## src/rtl/divsigned_seq.sv

```systemverilog
// divsigned_seq: iterative signed divider, one restoring subtract-and-shift step per cycle.
// Optional macro DIVSIGNED_ZERO_BYPASS_EN: a zero divisor is resolved right after acceptance.
module divsigned_seq #(
    parameter int SIZE = 18
) (
    input  logic            clk_i,
    input  logic            rst_ni,
    input  logic            start_i,
    input  logic [SIZE-1:0] dividend_i,
    input  logic [SIZE-1:0] divisor_i,
    output logic            ready_o,
    output logic            valid_o,
    output logic [SIZE-1:0] quotient_o,
    output logic [SIZE-1:0] remainder_o,
    output logic            div_by_zero_o
);

    localparam int CW = $clog2(SIZE);
    localparam logic [CW-1:0]   CNT_INIT = CW'(SIZE - 1);
    localparam logic [CW-1:0]   CNT_ONE  = CW'(1);
    localparam logic [SIZE-1:0] ONE      = SIZE'(1);
    localparam logic [SIZE:0]   ONE_W    = (SIZE + 1)'(1);

    typedef enum logic [1:0] {
        IDLE,
        ABS,
        ITER,
        SIGN
    } state_t;

    state_t          state_q, state_d;
    logic [SIZE-1:0] dividend_q, dividend_d;
    logic [SIZE-1:0] divisor_q, divisor_d;
    logic            negDividend_q, negDividend_d;
    logic            negDivisor_q, negDivisor_d;
    logic            zeroDiv_q, zeroDiv_d;
    logic [SIZE:0]   divMag_q, divMag_d;
    logic [SIZE-1:0] remAcc_q, remAcc_d;
    logic [SIZE-1:0] quotAcc_q, quotAcc_d;
    logic [CW-1:0]   count_q, count_d;
    logic [SIZE-1:0] quotient_q, quotient_d;
    logic [SIZE-1:0] remainder_q, remainder_d;
    logic            divByZero_q, divByZero_d;
    logic            valid_q, valid_d;

    logic [SIZE:0]   shifted;
    logic [SIZE:0]   trial;

    // Partial remainder is always below |divisor| <= 2^(SIZE-1), so the top bit of trial is its sign.
    assign shifted = {remAcc_q, quotAcc_q[SIZE-1]};
    assign trial   = shifted + ~divMag_q + ONE_W;

    always_comb begin
        state_d       = state_q;
        dividend_d    = dividend_q;
        divisor_d     = divisor_q;
        negDividend_d = negDividend_q;
        negDivisor_d  = negDivisor_q;
        zeroDiv_d     = zeroDiv_q;
        divMag_d      = divMag_q;
        remAcc_d      = remAcc_q;
        quotAcc_d     = quotAcc_q;
        count_d       = count_q;
        quotient_d    = quotient_q;
        remainder_d   = remainder_q;
        divByZero_d   = divByZero_q;
        valid_d       = 1'b0;

        case (state_q)
            IDLE: begin
                if (start_i) begin
                    dividend_d    = dividend_i;
                    divisor_d     = divisor_i;
                    negDividend_d = dividend_i[SIZE-1];
                    negDivisor_d  = divisor_i[SIZE-1];
                    zeroDiv_d     = (divisor_i == '0);
`ifdef DIVSIGNED_ZERO_BYPASS_EN
                    state_d       = (divisor_i == '0) ? SIGN : ABS;
`else
                    state_d       = ABS;
`endif
                end
            end

            ABS: begin
                quotAcc_d = negDividend_q ? (~dividend_q + ONE) : dividend_q;
                divMag_d  = {1'b0, (negDivisor_q ? (~divisor_q + ONE) : divisor_q)};
                remAcc_d  = '0;
                count_d   = CNT_INIT;
                state_d   = ITER;
            end

            ITER: begin
                remAcc_d  = trial[SIZE] ? shifted[SIZE-1:0] : trial[SIZE-1:0];
                quotAcc_d = {quotAcc_q[SIZE-2:0], ~trial[SIZE]};
                count_d   = count_q - CNT_ONE;
                if (count_q == '0) begin
                    state_d = SIGN;
                end
            end

            SIGN: begin
                // Truncation toward zero: remainder follows the dividend's sign.
                if (zeroDiv_q) begin
                    quotient_d  = '1;
                    remainder_d = dividend_q;
                    divByZero_d = 1'b1;
                end else begin
                    quotient_d  = (negDividend_q ^ negDivisor_q) ? (~quotAcc_q + ONE) : quotAcc_q;
                    remainder_d = negDividend_q ? (~remAcc_q + ONE) : remAcc_q;
                    divByZero_d = 1'b0;
                end
                valid_d = 1'b1;
                state_d = IDLE;
            end

            default: begin
                state_d = IDLE;
            end
        endcase
    end

    always_ff @(posedge clk_i or negedge rst_ni) begin
        if (!rst_ni) begin
            state_q       <= IDLE;
            dividend_q    <= '0;
            divisor_q     <= '0;
            negDividend_q <= 1'b0;
            negDivisor_q  <= 1'b0;
            zeroDiv_q     <= 1'b0;
            divMag_q      <= '0;
            remAcc_q      <= '0;
            quotAcc_q     <= '0;
            count_q       <= '0;
            quotient_q    <= '0;
            remainder_q   <= '0;
            divByZero_q   <= 1'b0;
            valid_q       <= 1'b0;
        end else begin
            state_q       <= state_d;
            dividend_q    <= dividend_d;
            divisor_q     <= divisor_d;
            negDividend_q <= negDividend_d;
            negDivisor_q  <= negDivisor_d;
            zeroDiv_q     <= zeroDiv_d;
            divMag_q      <= divMag_d;
            remAcc_q      <= remAcc_d;
            quotAcc_q     <= quotAcc_d;
            count_q       <= count_d;
            quotient_q    <= quotient_d;
            remainder_q   <= remainder_d;
            divByZero_q   <= divByZero_d;
            valid_q       <= valid_d;
        end
    end

    assign ready_o       = (state_q == IDLE);
    assign valid_o       = valid_q;
    assign quotient_o    = quotient_q;
    assign remainder_o   = remainder_q;
    assign div_by_zero_o = divByZero_q;

endmodule
```

## config.mk

```make
export PLATFORM = asap7
export DESIGN_NAME = divsigned_seq
export DESIGN_NICKNAME = d
export VERILOG_FILES = /design/src/rtl/divsigned_seq.sv
export SDC_FILE = /design/constraint.sdc
export NUM_CORES = 1
export LEC_CHECK = 0
export BUFFER_PORTS_ARGS = -buffer_cell BUFx3_ASAP7_75t_R
export CORE_MARGIN = 1.5
export CORE_UTILIZATION = 45
export CORNER = TC
export DETAILED_ROUTE_END_ITERATION = 10
export PLACE_DENSITY_LB_ADDON = 0.2
export SYNTH_ARGS = -nofsm -noshare
export SYNTH_HDL_FRONTEND = slang
export SYNTH_SLANG_ARGS = --single-unit
export TNS_END_PERCENT = 20
```

## constraint.sdc

```tcl
# times in ps, capacitances in fF
create_clock -name clk_i -period 370 [get_ports clk_i]
set_input_delay 55.5 -clock clk_i [delete_from_list [all_inputs] [get_ports clk_i]]
set_output_delay 55.5 -clock clk_i [all_outputs]
set_load 1 [all_outputs]
```

==> qor.txt, run 1 <==
beginning of the worst hold path - divisor_i[10]
# rows - 63
Final Worst Setup Slack - -41.21 ps
endpoints failing setup - 24
fmax - 2432 MHz
sequential area share after synthesis - 38.96%
status - finished, violations left
Die H - 20.15 um
clock buffer depth - 2
worst slew pin tran - 186.7 ps
total grt overflow - 0
Antenna Violating Nets Remaining - 0
adder-cell share of the synthesized area - 0.8485%
top cells by area, synth - DFFASRHQNx1 (39%), AO21x1 (8.6%), XNOR2x2 (8.5%)
Cell Area, Synth - 132.3 um2
power share of the clock group - 10.7%
RR Startpoint - divMag_q[0]
die area - 405.9 um2
final clock skew - 8.691 ps
async set-or-reset flop fraction in the synthesized netlist - 100.0%
hold endpoint - divisor_q[10]
fin crit share - 111.1%
Via density - 6.776
share of the synthesized area in the top cell type - 38.96%
antenna cell count - 0
IO Pins - 78
clock sink total - 136
Core ar. - 291.2 um2
Required @ worst endpoint - 431 ps
drt drc - 0
CTS H-tree depth - 4
combinational share of power - 66.2%
simple-gate portion of the synthesized area - 20.13%
width of the die - 20.15 um
xor-xnor portion of the synthesized cell area - 10.46%
worst hold path type - in2reg
VDD IR max - 0.007477 V
Post-DP HPWL - 2.180 mm
depth of the most critical reg-to-reg path - 13
Reg-to-Reg End - remAcc_q[13]
fillers - 1607
sequential power share - 23.1%
Starting Density - 45.44%
Tmin final - 411.2 ps
Final GP Congestion - 0.5803
Synth Instances - 949
WL final - 2.884 mm
crit-path cells - INVx2, AND2x4, FAx1, MAJx2, AOI221x1, AOI211x1, OR2x2, OA211x2, OR4x1, BUFx6f, OR3x1, OA21x2, OAI21x1
area delta synth->final - 26.52%
Pins Over Slew Limit - 0
Buffers on Ports - 77
Fin. Hold Viols - 0
failing checks - setup timing
fin nets - 1364
P_sw - 1597 uW
area leader, netlist - DFFASRHQNx1
area fraction in compound gates after synthesis - 22.87%
Internal - 2456 uW
TritonRoute pass-1 iters - 4
Synth top cells by count - DFFASRHQNx1 (136), AO21x1 (130), INVx1 (95), NOR2x1 (95), XNOR2x2 (70)
Tot GR Track Use - 8.530%
syn avg cell area - 0.1394 um2
CP endpoint kind - flip-flop
setup TNS - -724.9 ps
pwr dens - 24210 nW/um2
WS Path Type - reg2reg
routed len/inst - 1.971 um
flops & latches, synth - 136
max-slew headroom at the worst pin - 41.66%
post-route cell area - 167.4 um2
WHS Path Cells - 3
RSZ-0062 raised after global routing - yes
vias in the first global route - 8827
CP peak stage delay - 60 ps
TritonCTS clock tree - done
Worst-path clk slew - 16 ps
Static Leakage - 0.1224 uW
DP Area - 157.1 um2
Max Cap Viol - 0
DR vias - 9914
Sw Ratio - 39.40%
largest net degree at the start of global routing - 64
share of cells above drive strength 1 - 40.16%
post-synth cell types - 46
CP max FO - 8
Clock Latency Late Sink - 88 ps
crit path max-delay cell type - DFFASRHQNx1
first-pass GRT wire length - 4.476 mm
DRT iter0 DRCs - 310
CP startpoint kind - flip-flop
top_reg_cell synth - DFFASRHQNx1
TritonCTS Buffers - 17
count leader, synth - DFFASRHQNx1
Yosys warning total - 1
Arr. time, crit path - 472 ps
clock root buffer - BUFx4
FF-to-FF setup slack - -41 ps
combinational family with the most area after synthesis - compound AO/OA/AOI/OAI gates
final cells by class:
| cell class | instances | area [um2] | share of cell area [%] |
|---|---|---|---|
| inverters | 97 | 4.316 | 2.578 |
| clock buffers | 21 | 3.995 | 2.386 |
| flip-flops and latches | 136 | 51.55 | 30.80 |
| well taps | 126 | 3.674 | 2.195 |
| multi-input cells | 659 | 72.14 | 43.09 |
| tie cells | 136 | 5.949 | 3.553 |
| repair buffers | 277 | 24.29 | 14.51 |
| clock inverters | 11 | 1.487 | 0.8883 |
flip-flops by register name, summed over array words and instances, names as in the netlist:
signal	count
valid_o	1
state_q	2
remainder_o	18
quotAcc_q	18
divisor_q	18
dividend_q	18
quotient_o	18
div_by_zero_o	1
count_q	5
remAcc_q	18
zeroDiv_q	1
divMag_q	18
power by group through the flow:
stage	Clock, uW	Combinational [uW]	Sequential, uW
2_1_floorplan	0	2090	946
3_3_place_gp	0	2630	941
3_5_place_dp	0	2640	945
4_1_cts	438	2680	935
5_1_grt	455	2800	951
6_report	433	2680	936
timing repair:
action | CTS | global route
hold buffers | 37 | 20
endpoints found under the setup margin | 25 | 27
endpoints found under the hold margin | 37 | 21
resized for setup | 4 | 2
pin swaps | 7 | 10
setup buffers | 3 | 0
stage by stage:
stage | power [uW] | utilization [%] | instances | hold slack (ps) | setup WS (ps)
6_report | 4054 | 57.49 | 1463 | 5.729 | -41.21
3_3_place_gp | 3567 | 53.96 | 1371 | 56.77 | -41.16
5_1_grt | 4202 | 57.49 | 1463 | 0.4394 | -56.22
2_1_floorplan | 3034 | - | 1084 | 34.34 | -30.50
4_1_cts | 4054 | 56.92 | 1443 | 0.7983 | -38.63
3_5_place_dp | 3587 | 53.96 | 1371 | 57.35 | -43.00
layer usage:
metal  track usage, %  wire length [um]  up-vias
M3              16.56              1362      510
M4              2.042               243       54
M6                  0                 0        0
M1                  -                 -     3853
M7                  0                 0        -
M5              1.995                56        0
M2              21.17              1221     5497
kinds of logic (layout without fill, tap and decap cells):
logic type,count (synthesis),in the layout
adder cells (fa/ha/maj),8,8
other,1,136
flip-flops,136,136
AND/OR/NAND/NOR,283,283
buffers and inverters,153,406
AO/OA/AOI/OAI,282,282
XOR/XNOR,86,86
worst max path at each step:
stage / startpoint / endpoint / slack [ps]
after floorplan: divMag_q[0] / remAcc_q[16] / -30
after global placement: divMag_q[0] / remAcc_q[0] / -41
after detailed placement: divMag_q[0] / remAcc_q[0] / -43
after CTS: divMag_q[0] / remAcc_q[10] / -39
after global routing: divMag_q[0] / remAcc_q[13] / -56
final: divMag_q[0] / remAcc_q[13] / -41
worst max-delay path: cells and delay by family (launching register included):
kind | cells | cell delay [ps]
AO/OA/AOI/OAI | 5 | 100
AND/OR/NAND/NOR | 4 | 127
adder cells (fa/ha/maj) | 2 | 56
flip-flops | 1 | 60
buffers and inverters | 2 | 41
layout by cell type (no fill, tap or decap), types with 22 or more instances in the layout:
cell type	instances
OR3x1	22
AO21x1	130
BUFx2	58
BUFx3	205
TIEHIx1	136
DFFASRHQNx1	136
OA211x2	35
NOR2x1	95
NAND2x1	26
AND2x2	26
OR2x2	27
AND3x1	42
INVx1	92
OA21x2	25
XNOR2x2	70
(Power assumes the default switching activity.)
==> run 2, diff against run 1 <==
- CTS_BUF_LIST: unset -> BUFx4_ASAP7_75t_R BUFx8_ASAP7_75t_R
==> run 2 against run 1 <==
Compared with the run above: the run still ends with setup timing unresolved; wire length decreased by 0.87%; hold slack got worse by 0.12 ps; register-to-register slack is essentially flat.
==> qor.txt, run 2 (synthesis gave the netlist of run 1 again) <==
status - finished, violations left
failing checks - setup timing
final clock skew - 5.520 ps (-3.171 ps)
clock buffer depth - 2 (unchanged)
RSZ-0062 raised after global routing - yes
fin nets - 1345 (-1.4%)
multi-input logic area - 72.14 um2 (unchanged)
Pins Over Slew Limit - 0 (unchanged)
Antenna Violating Nets Remaining - 0 (unchanged)
TritonCTS Buffers - 17 (unchanged)
Required @ worst endpoint - 441 ps (+11 ps)
VDD IR max - 0.007340 V (-1.8%)
width of the die - 20.15 um (unchanged)
FF/Latch Area - 51.55 um2 (unchanged)
Static Leakage - 0.1198 uW (-2.1%)
TritonCTS clock tree - done
Core ar. - 291.2 um2 (unchanged)
Max Cap Viol - 0 (unchanged)
setup TNS - -751.8 ps (-26.84 ps)
fillers - 1620 (+0.81%)
first-pass GRT wire length - 4.469 mm (-0.16%)
Final GP Congestion - 0.5803 (unchanged)
die area - 405.9 um2 (unchanged)
worst hold path type - in2async
Arr. time, crit path - 484 ps (+11 ps)
WL final - 2.859 mm (-0.87%)
DRT iter0 DRCs - 308 (-0.65%)
IO Pins - 78 (unchanged)
Reg-to-Reg End - remAcc_q[11]
fmax - 2427 MHz (-0.20%)
Post-DP HPWL - 2.180 mm (unchanged)
vias in the first global route - 8820 (-0.079%)
commonest cells after routing, fill and taps aside - BUFx3 (206), DFFASRHQNx1 (136), TIEHIx1 (136)
antenna cell count - 0 (unchanged)
WS Path Type - reg2reg
Pwr Total - 3996 uW (-1.4%)
placed cells - 1371 (unchanged)
Worst-path clk slew - 18 ps (+2 ps)
max-slew headroom at the worst pin - 42.22% (+0.55 points)
share of cells above drive strength 1 - 39.30% (-0.86 points)
Buffers on Ports - 77 (unchanged)
fin crit share - 111.4% (+0.22 points)
area delta synth->final - 25.05%
final core utilization - 56.82% (-0.67 points)
endpoints failing setup - 23 (-4.2%)
Via density - 6.844 (+1.0%)
total grt overflow - 0 (unchanged)
CP endpoint kind - flip-flop
# rows - 63 (unchanged)
largest net degree at the start of global routing - 64 (unchanged)
depth of the most critical reg-to-reg path - 12 (-1)
RR Startpoint - divMag_q[0]
Die H - 20.15 um (unchanged)
Clock Latency Late Sink - 80 ps (-7 ps)
pwr dens - 24150 nW/um2 (-0.27%)
Tmin final - 412.0 ps (+0.8313 ps)
Final Worst Setup Slack - -42.05 ps (-0.8313 ps)
DR vias - 9883 (-0.31%)
Fin. Hold Viols - 0 (unchanged)
commonest non-fill, non-tap cell in the layout - BUFx3
clock root buffer - BUFx4
CP startpoint kind - flip-flop
Finished Layout Cells - 1444 (-1.3%)
worst slew pin tran - 184.9 ps (-1.771 ps)
FF-to-FF setup slack - -42 ps (about the same)
clock sink total - 136 (unchanged)
TritonRoute pass-1 iters - 4 (unchanged)
CTS H-tree depth - 4 (unchanged)
Starting Density - 45.44% (unchanged)
routed len/inst - 1.980 um (+0.44%)
CP max FO - 24 (+16)
drt drc - 0 (unchanged)
Tot GR Track Use - 8.509% (-0.021 points)
## run 2: per-layer routing
metal	wire (um)	global-route usage, %	part of all wire (%)	vias to the layer above
M7	0	0	0	-
M6	0	0	0	0
M5	51	1.966	1.8	0
M4	247	1.957	8.6	53
M3	1346	16.55	47	516
M2	1213	21.17	42	5499
M1	-	-	-	3815
## run 2: metrics by stage
step	cell area [um2]	hold slack [ps]	worst slack, ps
finish	165.5	5.613	-42.05
global placement	157.1	56.77	-41.16
detailed placement	157.1	57.35	-43.00
CTS	165.1	6.130	-42.05
floorplan	138.3	34.34	-30.50
global route	165.5	2.017	-54.99
## run 2: layout make-up
class	instances	area share (%)
repair buffers	258	13.85
inverters	97	2.608
flip-flops and latches	136	31.16
multi-input cells	659	43.60
clock buffers	20	2.027
clock inverters	12	0.9341
tie cells	136	3.595
well taps	126	2.221
## run 2: worst max-delay path: stages (launching register included)
cell         delay, ps
DFFASRHQNx1         61
INVx2               13
AND2x4              20
FAx1                21
MAJx2               36
AOI221x1            25
AOI211x1            18
OR2x2               28
OA211x2             31
OR4x1               50
BUFx10              37
AO21x1              27
AO32x1              31
## run 2: power breakdown
part | switching (uW) | internal, uW | total [uW] | leakage [uW]
logic | 1200 | 1490 | 2680 | 0.0902
registers | 203 | 731 | 935 | 0.0237
clock network | 188 | 190 | 378 | 0.00588
total | 1590 | 2410 | 4000 | 0.120
## run 2: worst max path at each step
stage,from,endpoint,slack [ps],cells after the start
3_3_place_gp,divMag_q[0],remAcc_q[0],-41,12
4_1_cts,divMag_q[0],remAcc_q[13],-42,13
3_5_place_dp,divMag_q[0],remAcc_q[0],-43,12
2_1_floorplan,divMag_q[0],remAcc_q[16],-30,13
6_report,divMag_q[0],remAcc_q[11],-42,12
5_1_grt,divMag_q[0],remAcc_q[2],-55,12
## run 2: what timing repair did
item                                    in CTS  in global routing
endpoints found under the setup margin      24                 27
pin swaps                                   21                 11
gates resized for setup                      3                  3
hold buffers                                37                  0
endpoints found under the hold margin       37                  0
setup buffers                                3                  1
==> run 3, diff against run 2 <==
- BUFFER_PORTS_ARGS: -buffer_cell BUFx3_ASAP7_75t_R -> -buffer_cell BUFx4_ASAP7_75t_R
- REMOVE_ABC_BUFFERS: unset -> 1
==> run 3 against run 2 <==
Compared with the run above: the flow still finishes with violations (setup timing); sequential power about the same; largest power group unchanged; register-to-register slack about the same; critical path type unchanged; cell area hardly changed; final cell count decreased by 0.55%; power decreased by 0.92%; fmax is essentially flat; highest routed layer unchanged.
==> qor.txt, run 3 (synthesis gave the netlist of run 1 again) <==
routed len/inst - 1.873 um (-5.4%)
clock root buffer - BUFx4
DR vias - 9746 (-1.4%)
Clock Latency Late Sink - 81 ps (about the same)
largest net degree at the start of global routing - 53 (-17%)
setup TNS - -737.3 ps (+14.43 ps)
Required @ worst endpoint - 431 ps (-10 ps)
Core ar. - 291.2 um2 (unchanged)
final clock skew - 4.928 ps (-0.5915 ps)
share of cells above drive strength 1 - 39.16% (-0.14 points)
Final Worst Setup Slack - -42.10 ps (-0.05320 ps)
Via density - 6.787 (-0.84%)
# rows - 63 (unchanged)
fin crit share - 111.4% (about the same)
TritonRoute pass-1 iters - 4 (unchanged)
fillers - 1520 (-6.2%)
CP startpoint kind - flip-flop
Fin. Hold Viols - 0 (unchanged)
fin nets - 1338 (-0.52%)
Final GP Congestion - 0.5666 (-2.4%)
worst hold path type - in2async
antenna cell count - 0 (unchanged)
Tmin final - 412.1 ps (+0.05320 ps)
Starting Density - 45.44% (unchanged)
Buffers on Ports - 77 (unchanged)
final core utilization - 56.78% (about the same)
status - finished, violations left
Tot GR Track Use - 7.942% (-0.57 points)
commonest cells after routing, fill and taps aside - DFFASRHQNx1 (136), TIEHIx1 (136), AO21x1 (130)
Post-DP HPWL - 1.996 mm (-8.4%)
RSZ-0062 raised after global routing - yes
failing checks - setup timing
CP max FO - 25 (+4.2%)
fmax - 2427 MHz (about the same)
worst slew pin tran - 149.3 ps (-35.64 ps)
die area - 405.9 um2 (unchanged)
clock sink total - 136 (unchanged)
dpl ws - -41.55 ps (+1.446 ps)
DRT iter0 DRCs - 204 (-34%)
Antenna Violating Nets Remaining - 0 (unchanged)
Arr. time, crit path - 473 ps (-10 ps)
drt drc - 0 (unchanged)
Die H - 20.15 um (unchanged)
first-pass GRT wire length - 4.233 mm (-5.3%)
endpoints failing setup - 22 (-4.3%)
CP endpoint kind - flip-flop
width of the die - 20.15 um (unchanged)
clock buffer depth - 2 (unchanged)
Pins Over Slew Limit - 0 (unchanged)
VDD IR max - 0.006185 V (-16%)
WL final - 2.689 mm (-5.9%)
Static Leakage - 0.1193 uW (-0.41%)
vias in the first global route - 8680 (-1.6%)
pwr dens - 23950 nW/um2 (-0.84%)
TritonCTS clock tree - done
Worst-path clk slew - 17 ps (about the same)
TritonCTS Buffers - 17 (unchanged)
IO Pins - 78 (unchanged)
max-slew headroom at the worst pin - 53.36% (+11 points)
Max Cap Viol - 0 (unchanged)
total grt overflow - 0 (unchanged)
final hold slack - 7.018 ps (+1.405 ps)
WS Path Type - reg2reg
Pwr Total - 3959 uW (-0.92%)
CTS H-tree depth - 4 (unchanged)
area delta synth->final - 24.95% (about the same)
==> run 3: changes by cell type in the layout (fill, tap and decap cells not counted), sizes merged <==
cell,previous run,this run
INV,107,110
CKINVDC,2,0
BUF,278,269
==> run 3: layer usage <==
layer	up-vias	track usage, %	wire length, um
M6	0	0	0
M2	5453	18.06	1060
M4	53	2.346	189
M3	438	16.79	1395
M1	3802	-	-
M5	0	1.383	44
M7	-	0	0
==> run 3: timing repair <==
item / 4_1_cts / 5_1_grt
gates resized for setup: 9 / 2
endpoints found under the hold margin: 31 / 26
hold buffers: 12 / 26
setup buffers: 2 / 2
pin swaps: 11 / 4
setup endpoints to repair: 27 / 30
cloned: 0 / 0
==> run 3: critical path: stages (launching register included) <==
cell,delay [ps]
DFFASRHQNx1,56
INVx1,15
AND2x2,24
FAx1,20
MAJx2,36
AOI221x1,27
AOI211x1,16
OR2x2,27
OA211x2,31
OR4x1,50
BUFx10,37
NAND3x1,21
AO32x1,26
==> run 3: layout make-up <==
class / count / area [um2] / area share, %
Timing Repair Buffer: 251 / 23.34 / 14.12
Tie cell: 136 / 5.949 / 3.598
Inverter: 97 / 4.287 / 2.593
Sequential cell: 136 / 51.55 / 31.18
Clock inverter: 13 / 0.9914 / 0.5997
Clock buffer: 18 / 3.003 / 1.817
Tap cell: 126 / 3.674 / 2.222
Multi-Input combinational cell: 659 / 72.52 / 43.87
==> run 3: worst paths after layout <==
kind                                 from  cells after the start  slack [ps]             end
setup / recovery              divMag_q[0]                     12         -42     remAcc_q[5]
min in group clk_i         dividend_i[12]                      3          18  dividend_q[12]
setup reg to reg              divMag_q[0]                     12         -42     remAcc_q[5]
max in group asynchronous          rst_ni                      3         242    remAcc_q[13]
hold reg to reg             quotient_o[2]                      1          56   quotient_o[2]
hold / removal                     rst_ni                      2           7   quotient_o[1]
==> run 3: power breakdown <==
group,internal [uW],switching (uW),leakage [uW],total (uW)
Sequential,732,204,0.0237,936
Clock,169,176,0.00513,345
Combinational,1500,1170,0.0905,2680
==> run 3: metrics by stage <==
step,instances,area (um2)
floorplan,1028,133.6
global placement,1363,157.4
detailed placement,1363,157.4
CTS,1408,162.9
global route,1436,165.3
finish,1436,165.3
